[config.mk]
export PLATFORM = ihp-sg13g2
export DESIGN_NAME = csa_stream_accumulator
export DESIGN_NICKNAME = d
export VERILOG_FILES = /design/src/rtl/csa_stream_acc_pkg.sv /design/src/rtl/csa_row.sv /design/src/rtl/csa_stream_accumulator.sv
export SDC_FILE = /design/constraint.sdc
export NUM_CORES = 1
export LEC_CHECK = 0
export BUFFER_PORTS_ARGS = -buffer_cell sg13g2_buf_2
export CORE_MARGIN = 24
export CORE_UTILIZATION = 53
export CTS_CLUSTER_SIZE = 6
export DETAILED_ROUTE_END_ITERATION = 12
export PLACE_DENSITY = 0.77
export SYNTH_ARGS = -nofsm -noshare
export SYNTH_HDL_FRONTEND = slang
export SYNTH_HIERARCHICAL = 1
export SYNTH_SLANG_ARGS = --single-unit
[constraint.sdc]
create_clock -name clk -period 1.3 [get_ports clk]
set_clock_uncertainty 0.2 [all_clocks]
set_input_delay 0.065 -clock clk [delete_from_list [all_inputs] [get_ports clk]]
set_output_delay 0.065 -clock clk [all_outputs]
set_load 0.005 [all_outputs]
[src/rtl/csa_stream_acc_pkg.sv]
// Shared types and helpers for the carry-save stream accumulator.
package csa_stream_acc_pkg;

  typedef enum logic [1:0] {
    StAccum,
    StResolve,
    StHold
  } acc_state_e;

  // Result width: enough headroom for num_ops full-scale w-bit operands.
  function automatic int unsigned calc_out_w(input int unsigned w, input int unsigned num_ops);
    return w + $clog2(num_ops);
  endfunction

endpackage

[src/rtl/csa_row.sv]
// One row of 3:2 compressors: bitwise sum and majority carry shifted up one place.
module csa_row #(
  parameter int unsigned Width = 8
) (
  input  logic [Width-1:0] a_i,
  input  logic [Width-1:0] b_i,
  input  logic [Width-1:0] c_i,
  output logic [Width-1:0] sum_o,
  output logic [Width-1:0] carry_o
);

  logic [Width-1:0] maj;

  always_comb begin
    sum_o   = a_i ^ b_i ^ c_i;
    maj     = (a_i & b_i) | (a_i & c_i) | (b_i & c_i);
    // Top majority bit is always zero while the running total fits in Width bits.
    carry_o = maj << 1;
  end

endmodule

[src/rtl/csa_stream_accumulator.sv]
// Streams NUM_OPS operands into redundant sum/carry registers, then resolves and presents the total.
// Optional macro CSA_STREAM_ACC_LAST_EN adds in_last to terminate a sum early.
module csa_stream_accumulator
  import csa_stream_acc_pkg::*;
#(
  parameter  int unsigned W       = 4,
  parameter  int unsigned NUM_OPS = 10,
  localparam int unsigned OUT_W   = calc_out_w(W, NUM_OPS),
  localparam int unsigned CNT_W   = $clog2(NUM_OPS + 1)
) (
  input  logic             clk,
  input  logic             reset,
  input  logic [W-1:0]     in_data,
  input  logic             in_valid,
`ifdef CSA_STREAM_ACC_LAST_EN
  input  logic             in_last,
`endif
  output logic             in_ready,
  output logic [OUT_W-1:0] out_data,
  output logic             out_valid,
  input  logic             out_ready,
  output logic [CNT_W-1:0] op_count
);

  acc_state_e       state_q;
  logic [OUT_W-1:0] sum_q;
  logic [OUT_W-1:0] carry_q;
  logic [OUT_W-1:0] out_data_q;
  logic             out_valid_q;
  logic [CNT_W-1:0] op_count_q;

  logic [OUT_W-1:0] x;
  logic [OUT_W-1:0] row_sum;
  logic [OUT_W-1:0] row_carry;
  logic             accept;
  logic             end_of_sum;

  assign x         = OUT_W'(in_data);
  assign in_ready  = (state_q == StAccum);
  assign accept    = in_valid && in_ready;
  assign out_data  = out_data_q;
  assign out_valid = out_valid_q;
  assign op_count  = op_count_q;

`ifdef CSA_STREAM_ACC_LAST_EN
  assign end_of_sum = (op_count_q == CNT_W'(NUM_OPS - 1)) || in_last;
`else
  assign end_of_sum = (op_count_q == CNT_W'(NUM_OPS - 1));
`endif

  csa_row #(
    .Width(OUT_W)
  ) u_row (
    .a_i    (sum_q),
    .b_i    (carry_q),
    .c_i    (x),
    .sum_o  (row_sum),
    .carry_o(row_carry)
  );

  always_ff @(posedge clk) begin
    if (reset) begin
      state_q     <= StAccum;
      sum_q       <= '0;
      carry_q     <= '0;
      out_data_q  <= '0;
      out_valid_q <= 1'b0;
      op_count_q  <= '0;
    end else begin
      unique case (state_q)
        StAccum: begin
          if (accept) begin
            sum_q      <= row_sum;
            carry_q    <= row_carry;
            op_count_q <= op_count_q + 1'b1;
            if (end_of_sum) state_q <= StResolve;
          end
        end
        StResolve: begin
          out_data_q  <= sum_q + carry_q;
          out_valid_q <= 1'b1;
          state_q     <= StHold;
        end
        StHold: begin
          // op_count keeps the finished sum's count visible until the result is taken.
          if (out_ready) begin
            out_valid_q <= 1'b0;
            sum_q       <= '0;
            carry_q     <= '0;
            op_count_q  <= '0;
            state_q     <= StAccum;
          end
        end
        default: state_q <= StAccum;
      endcase
    end
  end

endmodule

# Word level (Yosys, flattened, before mapping)
# Index checks and enable logic that the tools add are counted.
[word_totals] output_inout_bits=14 ff_bits=31
[classes] n_reduce_logical=7 muxes=14 n_addsub=2 n_eq_ne=6 bitwise_logic=7
[op_table] op="8-bit case mux with 2 select lines" n=2
[op_table] op="8-bit 2-to-1 mux" n=3
[op_table] op="7-bit by 4-bit bitwise AND with 7-bit output" n=2
[op_table] op="7-bit bitwise OR" n=2
[op_table] op="8-bit adder" n=1
[op_table] op="4-bit 2-to-1 mux" n=2
[op_table] op="4-bit case mux with 2 select lines" n=1
[op_table] op="8-bit by 4-bit XOR with 8-bit output" n=1
[op_table] op="8-bit XOR" n=1
[op_table] op="7-bit bitwise AND" n=1
[op_table] op="2-bit 2-to-1 mux" n=3
[op_table] op="2-bit case mux with 3 select lines" n=1
[op_table] op="3-bit AND reduction" n=2
[op_table] op="4-bit by 1-bit adder with 4-bit output, second input constant" n=1
[op_table] op="4-bit == test, second input constant" n=1
[op_table] op="2-bit by 1-bit != test with 1-bit output, second input constant" n=2
[op_table] op="2-bit nonzero test" n=2
[op_table] op="2-bit by 1-bit == test with 1-bit output, second input constant" n=1
[op_table] op="2-bit == test, second input constant" n=1
[op_table] op="2-bit zero test" n=1
[op_table] op="2-bit != test, second input constant" n=1
[op_table] op="1-bit case mux with 2 select lines" n=1
[op_table] op="2-bit AND reduction" n=1
[op_table] op="1-bit logical AND" n=1
[op_table] op="1-bit 2-to-1 mux" n=1

# Logic depth before layout (Yosys ltp)
# Gate-level depths: netlist of run 1.
[depth] ltp_word=5 depth_mapped=6 ltp_nobuf=5

# Modules after synthesis
# Netlist of run 1, hierarchy kept.
[by_module_without_submodules] module="csa_stream_accumulator" area_each_um2=2982.2 instances=1 cells_each=181
[by_module_without_submodules] module="csa_row" area_each_um2=411.9 instances=1 cells_each=39

# Least setup slack after synthesis of run 1
# No wires, ideal clock.
[synth_timing] path_type="register to register" from="register sum_q[4]" to="register out_data_q[7] (netlist: out_data[7])" setup_slack_ps=63 path_stages_with_launch=6 t_arrival_ps=915 setup_ps=122 synth_period_minus_slack_ps=1237 cell_sequence="dfrbpq_1 a22oi_1 nand3_1 o21ai_1 and4_1 mux2_1"
[synth_via] elab_chain_cells=1
[synth_lines] element="start: declaration" line="csa_stream_accumulator.sv:26" rtl="logic [OUT_W-1:0] sum_q;"
[synth_lines] element="start signal: assignment" line="csa_stream_accumulator.sv:73" rtl="sum_q <= row_sum;"
[synth_lines] element="8-bit adder" line="csa_stream_accumulator.sv:80" rtl="out_data_q <= sum_q + carry_q;"
[synth_lines] element="end signal: assignment" line="csa_stream_accumulator.sv:80"
[synth_lines] element="end: declaration" line="csa_stream_accumulator.sv:28" rtl="logic [OUT_W-1:0] out_data_q;"
# Every way passes these cells.
# A chain may end at the register's enable or synchronous reset.

# Worst setup path in the final report of run 1
[layout_timing] from="register sum_q[1]" to="register out_data_q[7] (netlist: out_data[7])"
# The elaborated chain is that of the path after synthesis.

==> results of run 1 <==
==> cells by family (layout without fill, tap and decap cells) <==
family	count (synthesis)	after routing	share of synthesized area
XOR/XNOR	30	30	0.128
buffers and inverters	12	64	0.0326
flip-flops	31	31	0.447
other	3	39	0.00642
multiplexers	3	3	0.0160
AO/OA/AOI/OAI	49	49	0.142
AND/OR/NAND/NOR	92	92	0.227
==> area by class of cell <==
class                   count  area share
multi-input cells         174       0.417
clock inverters             1     0.00129
clock buffers               9      0.0311
tie cells                  39      0.0673
flip-flops and latches     31       0.363
repair buffers             51       0.117
inverters                   3     0.00388
==> cell usage after synthesis <==
library cell     instances  area, um^2
sg13g2_tiehi             1        7.26
sg13g2_nor4_1            3        32.7
sg13g2_dfrbpq_1         31        1520
sg13g2_nand4_1           1        10.9
sg13g2_nand3_1           6        54.4
sg13g2_nor2_1           45         327
sg13g2_nor2b_1           5        45.4
sg13g2_inv_1             3        16.3
sg13g2_and3_1            1        12.7
sg13g2_or2_1             2        18.1
sg13g2_buf_4             1        14.5
sg13g2_mux2_1            3        54.4
sg13g2_tielo             2        14.5
sg13g2_buf_2             3        27.2
sg13g2_a22oi_1          19         206
sg13g2_nand2b_1          4        36.3
sg13g2_a21o_1            1        12.7
sg13g2_buf_1             4        29.0
sg13g2_xnor2_1          22         319
sg13g2_a21oi_1          14         127
sg13g2_nand2_1          11        79.8
sg13g2_nand3b_1          1        12.7
sg13g2_and4_1            2        29.0
sg13g2_o21ai_1          15         136
sg13g2_buf_8             1        23.6
sg13g2_and2_1            3        27.2
sg13g2_nor3_1            7        63.5
sg13g2_nor4_2            1        21.8
sg13g2_xor2_1            8         116
==> routing by layer <==
| metal | part of all wire | vias to the layer above | track usage | routed length (um) |
|---|---|---|---|---|
| Metal1 | - | 920 | - | - |
| Metal2 | 0.53 | 701 | 0.124 | 2950 |
| Metal3 | 0.45 | 20 | 0.0787 | 2520 |
| Metal4 | 0.012 | 2 | 0 | 64 |
| Metal5 | 0.0023 | - | 0 | 13 |
==> state kept, by name (all words and copies together), names as in the netlist <==
name,flops
sum_q,8
out_data,8
state_q,2
op_count,4
carry_q,8
out_valid,1
==> final timing paths <==
kind / start / end / slack (ns) / cells past startpoint
max reg2reg: sum_q[1] / out_data[7] / 0.004 / 6
max: sum_q[1] / out_data[7] / 0.004 / 6
min: in_valid / carry_q[4] / 0.03 / 4
min reg2reg: out_data[1] / out_data[1] / 0.09 / 2
==> what timing repair did <==
item                                    CTS  global route
gates resized for setup                   0             5
hold buffers                              6             0
hold endpoints to repair                 21             0
endpoints found under the setup margin    0             4
setup buffers                             0             2
==> where the power goes <==
group	internal, mW	total (mW)	switching, mW
Combinational	0.0992	0.214	0.115
Sequential	1.33	1.36	0.0262
Clock	0.255	0.474	0.220
==> metrics by stage <==
stage | setup WS, ns | hold slack [ns] | power [mW] | cells | setup TNS, ns
6_report | 0.00424 | 0.0281 | 2.05 | 308 | 0
3_5_place_dp | 0.0514 | 0.0369 | 1.57 | 290 | 0
3_3_place_gp | 0.0665 | 0.0377 | 1.56 | 290 | 0
4_1_cts | 0.0361 | 0.0179 | 2.05 | 306 | 0
5_1_grt | -0.0271 | 0.0479 | 2.12 | 308 | -0.0445
2_1_floorplan | 0.0627 | 0.00482 | 1.51 | 256 | 0
==> critical path, cell delays in order, from the launching register on <==
cell             delay (ns)
sg13g2_dfrbpq_2        0.19
sg13g2_a22oi_1         0.16
sg13g2_nor4_2          0.11
sg13g2_buf_2           0.09
sg13g2_o21ai_1         0.09
sg13g2_and4_1          0.18
sg13g2_mux2_1          0.16
==> flow_summary.rst, run 1 <==
.. list-table::
   :header-rows: 1

   * - Metric
     - Value
   * - Cell variety after synth
     - 29
   * - Vias post-DR
     - 1643
   * - Wire length of the first global-routing pass
     - slightly above 9000 um
   * - Final weighted congestion in routability-driven placement
     - about 0.47
   * - Initial core utilization
     - 0.564
   * - Number of max-fanout violations in the final report
     - 0
   * - Wire length per cell
     - between 15 and 20 um
   * - Area of the core
     - 6020 um^2
   * - Cts bufs inserted
     - 9
   * - Deepest clock path buffer count
     - 2
   * - Worst ir drop on vdd
     - around 3200 uV
   * - Final hold viol count
     - 0
   * - Max Cap Violations
     - 0
   * - Final min period
     - between 1 and 1.5 ns
   * - Synthesized flop and latch total
     - 31
   * - Filler instances
     - 307
   * - Unrepaired setup endpoints after global routing
     - true
   * - Number of global-route vias before repair
     - between 1500 and 2000
   * - Final setup fails
     - 0
   * - Nets
     - 317
   * - Die Outline Area
     - around 16000 um^2
   * - Post-DR vias/cell
     - between 5 and 6
   * - Total power density per cell area
     - slightly below 500 nW/um^2
   * - Commonest non-fill, non-tap cell in the layout
     - sg13g2_nor2_1
   * - Placement Cell Area
     - 3940 um^2
   * - Sequential share of the synthesized area
     - 0.447
   * - Category of the worst setup path launch point
     - flip-flop
   * - Max FO, Critical Path
     - 3
   * - CP endpoint kind
     - flip-flop
   * - Drt first-iter violations
     - 64
   * - Post-synthesis to final-layout area growth
     - 23.8%
   * - Instance count of the mapped netlist
     - 220
   * - Clock latency at the later pin of the worst-skew pair
     - ~0.22 ns
   * - Final core area utilization
     - 0.698
   * - Antenna Diode Count
     - 0
   * - Leakage power figure
     - ~130 nW
   * - H-tree Lvls
     - 3
   * - Slew headroom
     - 0.910
   * - Run status
     - finished, final reports clean
   * - Required time reported for the critical path endpoint
     - between 1 and 1.5 ns
   * - Mean instance size in the synthesized netlist
     - around 15 um^2
   * - Hold crit path type
     - in -> reg
   * - Area used by multi-input combinational logic
     - around 1800 um^2
   * - Number of max-slew violations in the final report
     - 0
   * - Number of rows in the core area
     - 20
   * - Wirelength, routed
     - between 5000 and 6000 um
   * - Clock Pin Slew Worst Setup and Hold Paths
     - ~0.04 ns
   * - Root buf cell
     - sg13g2_buf_4
   * - Fmax achieved
     - between 700 and 800 MHz
   * - Port Buf Inserts
     - 21
   * - Commonest cells after routing, fill and taps aside
     - sg13g2_nor2_1 (44), sg13g2_tiehi (31), sg13g2_dfrbpq_1 (28)
   * - Storage cell area
     - 1520 um^2
   * - Clock tree from TritonCTS
     - built
   * - Final Instance Area
     - ~4200 um^2
   * - Well-Tap Cells
     - 0
   * - Kind of critical path
     - reg -> reg
   * - Arr. time, crit path
     - between 1 and 1.5 ns
   * - Post-DP HPWL
     - ~4300 um
   * - Total clock sinks
     - 31
   * - Die span in x
     - around 130 um
   * - Share of layout cells above drive strength 1
     - 0.130
   * - DIE HEIGHT
     - about 130 um
   * - Total global routing overflow
     - 0
   * - Initial antenna violation count
     - 0
   * - Worst-margin pin slew
     - 0.225 ns
   * - Pin count of the biggest net entering global routing
     - 9
   * - Detail Route Antenna Nets
     - 0
   * - Global-route usage over all layers
     - 0.0493
   * - First-pass DRT Iterations
     - 5
   * - Netlist area before placement
     - about 3400 um^2
   * - Final critical-path share of the clock period
     - 0.997
   * - Number of synthesis warnings
     - 4
   * - I/O pin count
     - 22
   * - Post-route DRC
     - 0
(Power assumes the default switching activity.)
==> run 2, diff against run 1 <==
Settings changed: CORE_ASPECT_RATIO from default to 0.75.
==> run 2 against run 1 <==
Maximum frequency about the same. Sequential power about the same. Combinational power up 3%. Global-route usage is 0.61 points higher. Die area increased by 0.49%. Cell area rose by 0.78%.
==> flow_summary.rst, run 2 (synthesized netlist as in run 1, its figures left out) <==
.. list-table::
   :header-rows: 1

   * - Metric
     - Value
   * - Slowest-stage cell, CP
     - sg13g2_dfrbpq_2
   * - Cts bufs inserted
     - 9 (unchanged)
   * - Max FO, Critical Path
     - 3 (unchanged)
   * - Post-DR vias/cell
     - 5.38 (+0.78%)
   * - Maximum cell stage delay along the critical path
     - 0.19 ns (about the same)
   * - Post-synthesis to final-layout area growth
     - 24.8%
   * - Max Cap Violations
     - 0 (unchanged)
   * - Number of max-slew violations in the final report
     - 0 (unchanged)
   * - Final hold viol count
     - 0 (unchanged)
   * - Pin count of the biggest net entering global routing
     - 9 (unchanged)
   * - Commonest cells after routing, fill and taps aside
     - sg13g2_nor2_1 (44), sg13g2_tiehi (31), sg13g2_dfrbpq_1 (28)
   * - Number of global-route vias before repair
     - 1705 (+3.6%)
   * - Share of layout cells above drive strength 1
     - 0.135 (+0.00518)
   * - Worst ir drop on vdd
     - 3250 uV (+2.5%)
   * - I/O pin count
     - 22 (unchanged)
   * - Cell total after placement
     - 291 (+0.34%)
   * - Nets
     - 320 (+0.95%)
   * - H-tree Lvls
     - 3 (unchanged)
   * - Number of max-fanout violations in the final report
     - 0 (unchanged)
   * - Port Buf Inserts
     - 21 (unchanged)
   * - Total power density per cell area
     - 487 nW/um^2 (about the same)
   * - First-pass DRT Iterations
     - 4 (-1)
   * - Worst-margin pin slew
     - 0.206 ns (-0.0193 ns)
   * - Clock tree from TritonCTS
     - built
   * - Number of rows in the core area
     - 17 (-15%)
   * - Leakage power figure
     - 122 nW (-7.9%)
   * - CP endpoint kind
     - flip-flop
   * - Root buf cell
     - sg13g2_buf_4
   * - Fmax achieved
     - 772 MHz (about the same)
   * - Final weighted congestion in routability-driven placement
     - 0.482 (+2.3%)
   * - Clock Pin Slew Worst Setup and Hold Paths
     - 0.04 ns (about the same)
   * - Wire length of the first global-routing pass
     - 10000 um (+10%)
   * - Die span in x
     - 140 um (+9.7%)
   * - Initial antenna violation count
     - 0 (unchanged)
   * - Post-DP HPWL
     - 4620 um (+8.4%)
   * - Antenna Diode Count
     - 0 (unchanged)
   * - Critical-path cell list
     - a22oi_1, nor4_2, buf_1, o21ai_1, and4_1, mux2_1
   * - Post-route DRC
     - 0 (unchanged)
   * - Vias post-DR
     - 1672 (+1.8%)
   * - Final Instance Area
     - 4240 um^2 (+0.78%)
   * - Slew headroom
     - 0.918 (+0.00770)
   * - DIE HEIGHT
     - 117 um (-8.4%)
   * - Clock latency at the later pin of the worst-skew pair
     - 0.23 ns (about the same)
   * - Detail Route Antenna Nets
     - 0 (unchanged)
   * - Total global routing overflow
     - 0 (unchanged)
   * - Final min period
     - 1.30 ns (+0.0000341 ns)
   * - Length of routed Metal4 wiring
     - 100 um (+56%)
   * - Hold crit path type
     - reg -> reg
   * - Metal2 wire length
     - 3390 um (+15%)
   * - Wire length per cell
     - 19.8 um (+10%)
   * - Setup Total Neg Slack
     - 0 ns (unchanged)
   * - Final critical-path share of the clock period
     - 0.997 (about the same)
   * - Die Outline Area
     - 16500 um^2 (+0.49%)
   * - Arr. time, crit path
     - 1.21 ns (+0.02 ns)
   * - Final setup fails
     - 0 (unchanged)
   * - Global-route usage over all layers
     - 0.0555 (+0.00614)
   * - Top Layer Used
     - Metal4
   * - Deepest clock path buffer count
     - 2 (unchanged)
   * - Final core area utilization
     - 0.715 (+0.0175)
   * - Unrepaired setup endpoints after global routing
     - true
   * - Wirelength, routed
     - 6170 um (+11%)
   * - Area of the core
     - 5920 um^2 (-1.7%)
   * - Total clock sinks
     - 31 (unchanged)
   * - Run status
     - finished, final reports clean
   * - Non-filler instance count after layout
     - 311 (+0.97%)
   * - Commonest non-fill, non-tap cell in the layout
     - sg13g2_nor2_1
   * - Post-layout total power
     - 2.06 mW (+0.70%)
   * - Drt first-iter violations
     - 86 (+34%)
   * - Required time reported for the critical path endpoint
     - 1.21 ns (about the same)
   * - Kind of critical path
     - reg -> reg
   * - Placement Cell Area
     - 3920 um^2 (-0.41%)
   * - Initial core utilization
     - 0.573 (+0.00967)
   * - Category of the worst setup path launch point
     - flip-flop
   * - Routed wl Metal3
     - 2680 um (+6.4%)
   * - Well-Tap Cells
     - 0 (unchanged)
run 2: cell types whose count changed in the layout (fill, tap and decap cells not counted):
cell	delta
sg13g2_buf_1	+2
sg13g2_buf_2	+2
sg13g2_buf_4	-1
sg13g2_buf_8	-1
sg13g2_dlygate4sd3_1	+1
sg13g2_nor4_1	-2
sg13g2_nor4_2	+2
run 2: worst paths after layout:
check / start / endpoint / slack (ns) / depth (start not counted)
worst max register to register: sum_q[1] / out_data[7] / 0.004 / 6
worst min register to register: out_data[5] / out_data[5] / 0.08 / 2
worst min-delay path: out_data[5] / out_data[5] / 0.08 / 2
worst max-delay path: sum_q[1] / out_data[7] / 0.004 / 6
run 2: final cells by class:
type,instances,area (um^2)
clock buffers,9,131
multi-input cells,174,1780
repair buffers,54,501
clock inverters,1,5.44
inverters,3,16.3
tie cells,39,283
fillers,308,1690
flip-flops and latches,31,1520
run 2: per-stage QoR:
step           hold WS (ns)  setup WS [ns]
6_report             0.0845        0.00421
5_1_grt               0.108        -0.0548
4_1_cts              0.0889         0.0430
3_5_place_dp         0.0589         0.0541
3_3_place_gp         0.0560         0.0875
2_1_floorplan       0.00482         0.0627
run 2: what timing repair did:
| action | CTS | global route |
|---|---|---|
| setup buffers | 0 | 3 |
| resized for setup | 0 | 10 |
| setup endpoints to repair | 0 | 6 |
| hold endpoints to repair | 23 | 0 |
| hold buffers | 7 | 0 |
run 2: critical path, delay by kind of cell (launching register included):
kind | cells | cell delay, ns
and+or+nand+nor | 2 | 0.28
AOI/OAI and AO/OA | 2 | 0.27
DFF | 1 | 0.19
muxes | 1 | 0.16
buffers and inverters | 1 | 0.09
run 2: layer usage:
| layer | vias up | track usage |
|---|---|---|
| Metal5 | - | 0 |
| Metal4 | 0 | 0 |
| Metal3 | 23 | 0.0827 |
| Metal2 | 726 | 0.146 |
| Metal1 | 923 | - |
run 2: where the power goes:
part | switching (mW) | internal (mW)
clock | 0.228 | 0.255
combinational | 0.123 | 0.0987
sequential | 0.0248 | 1.33
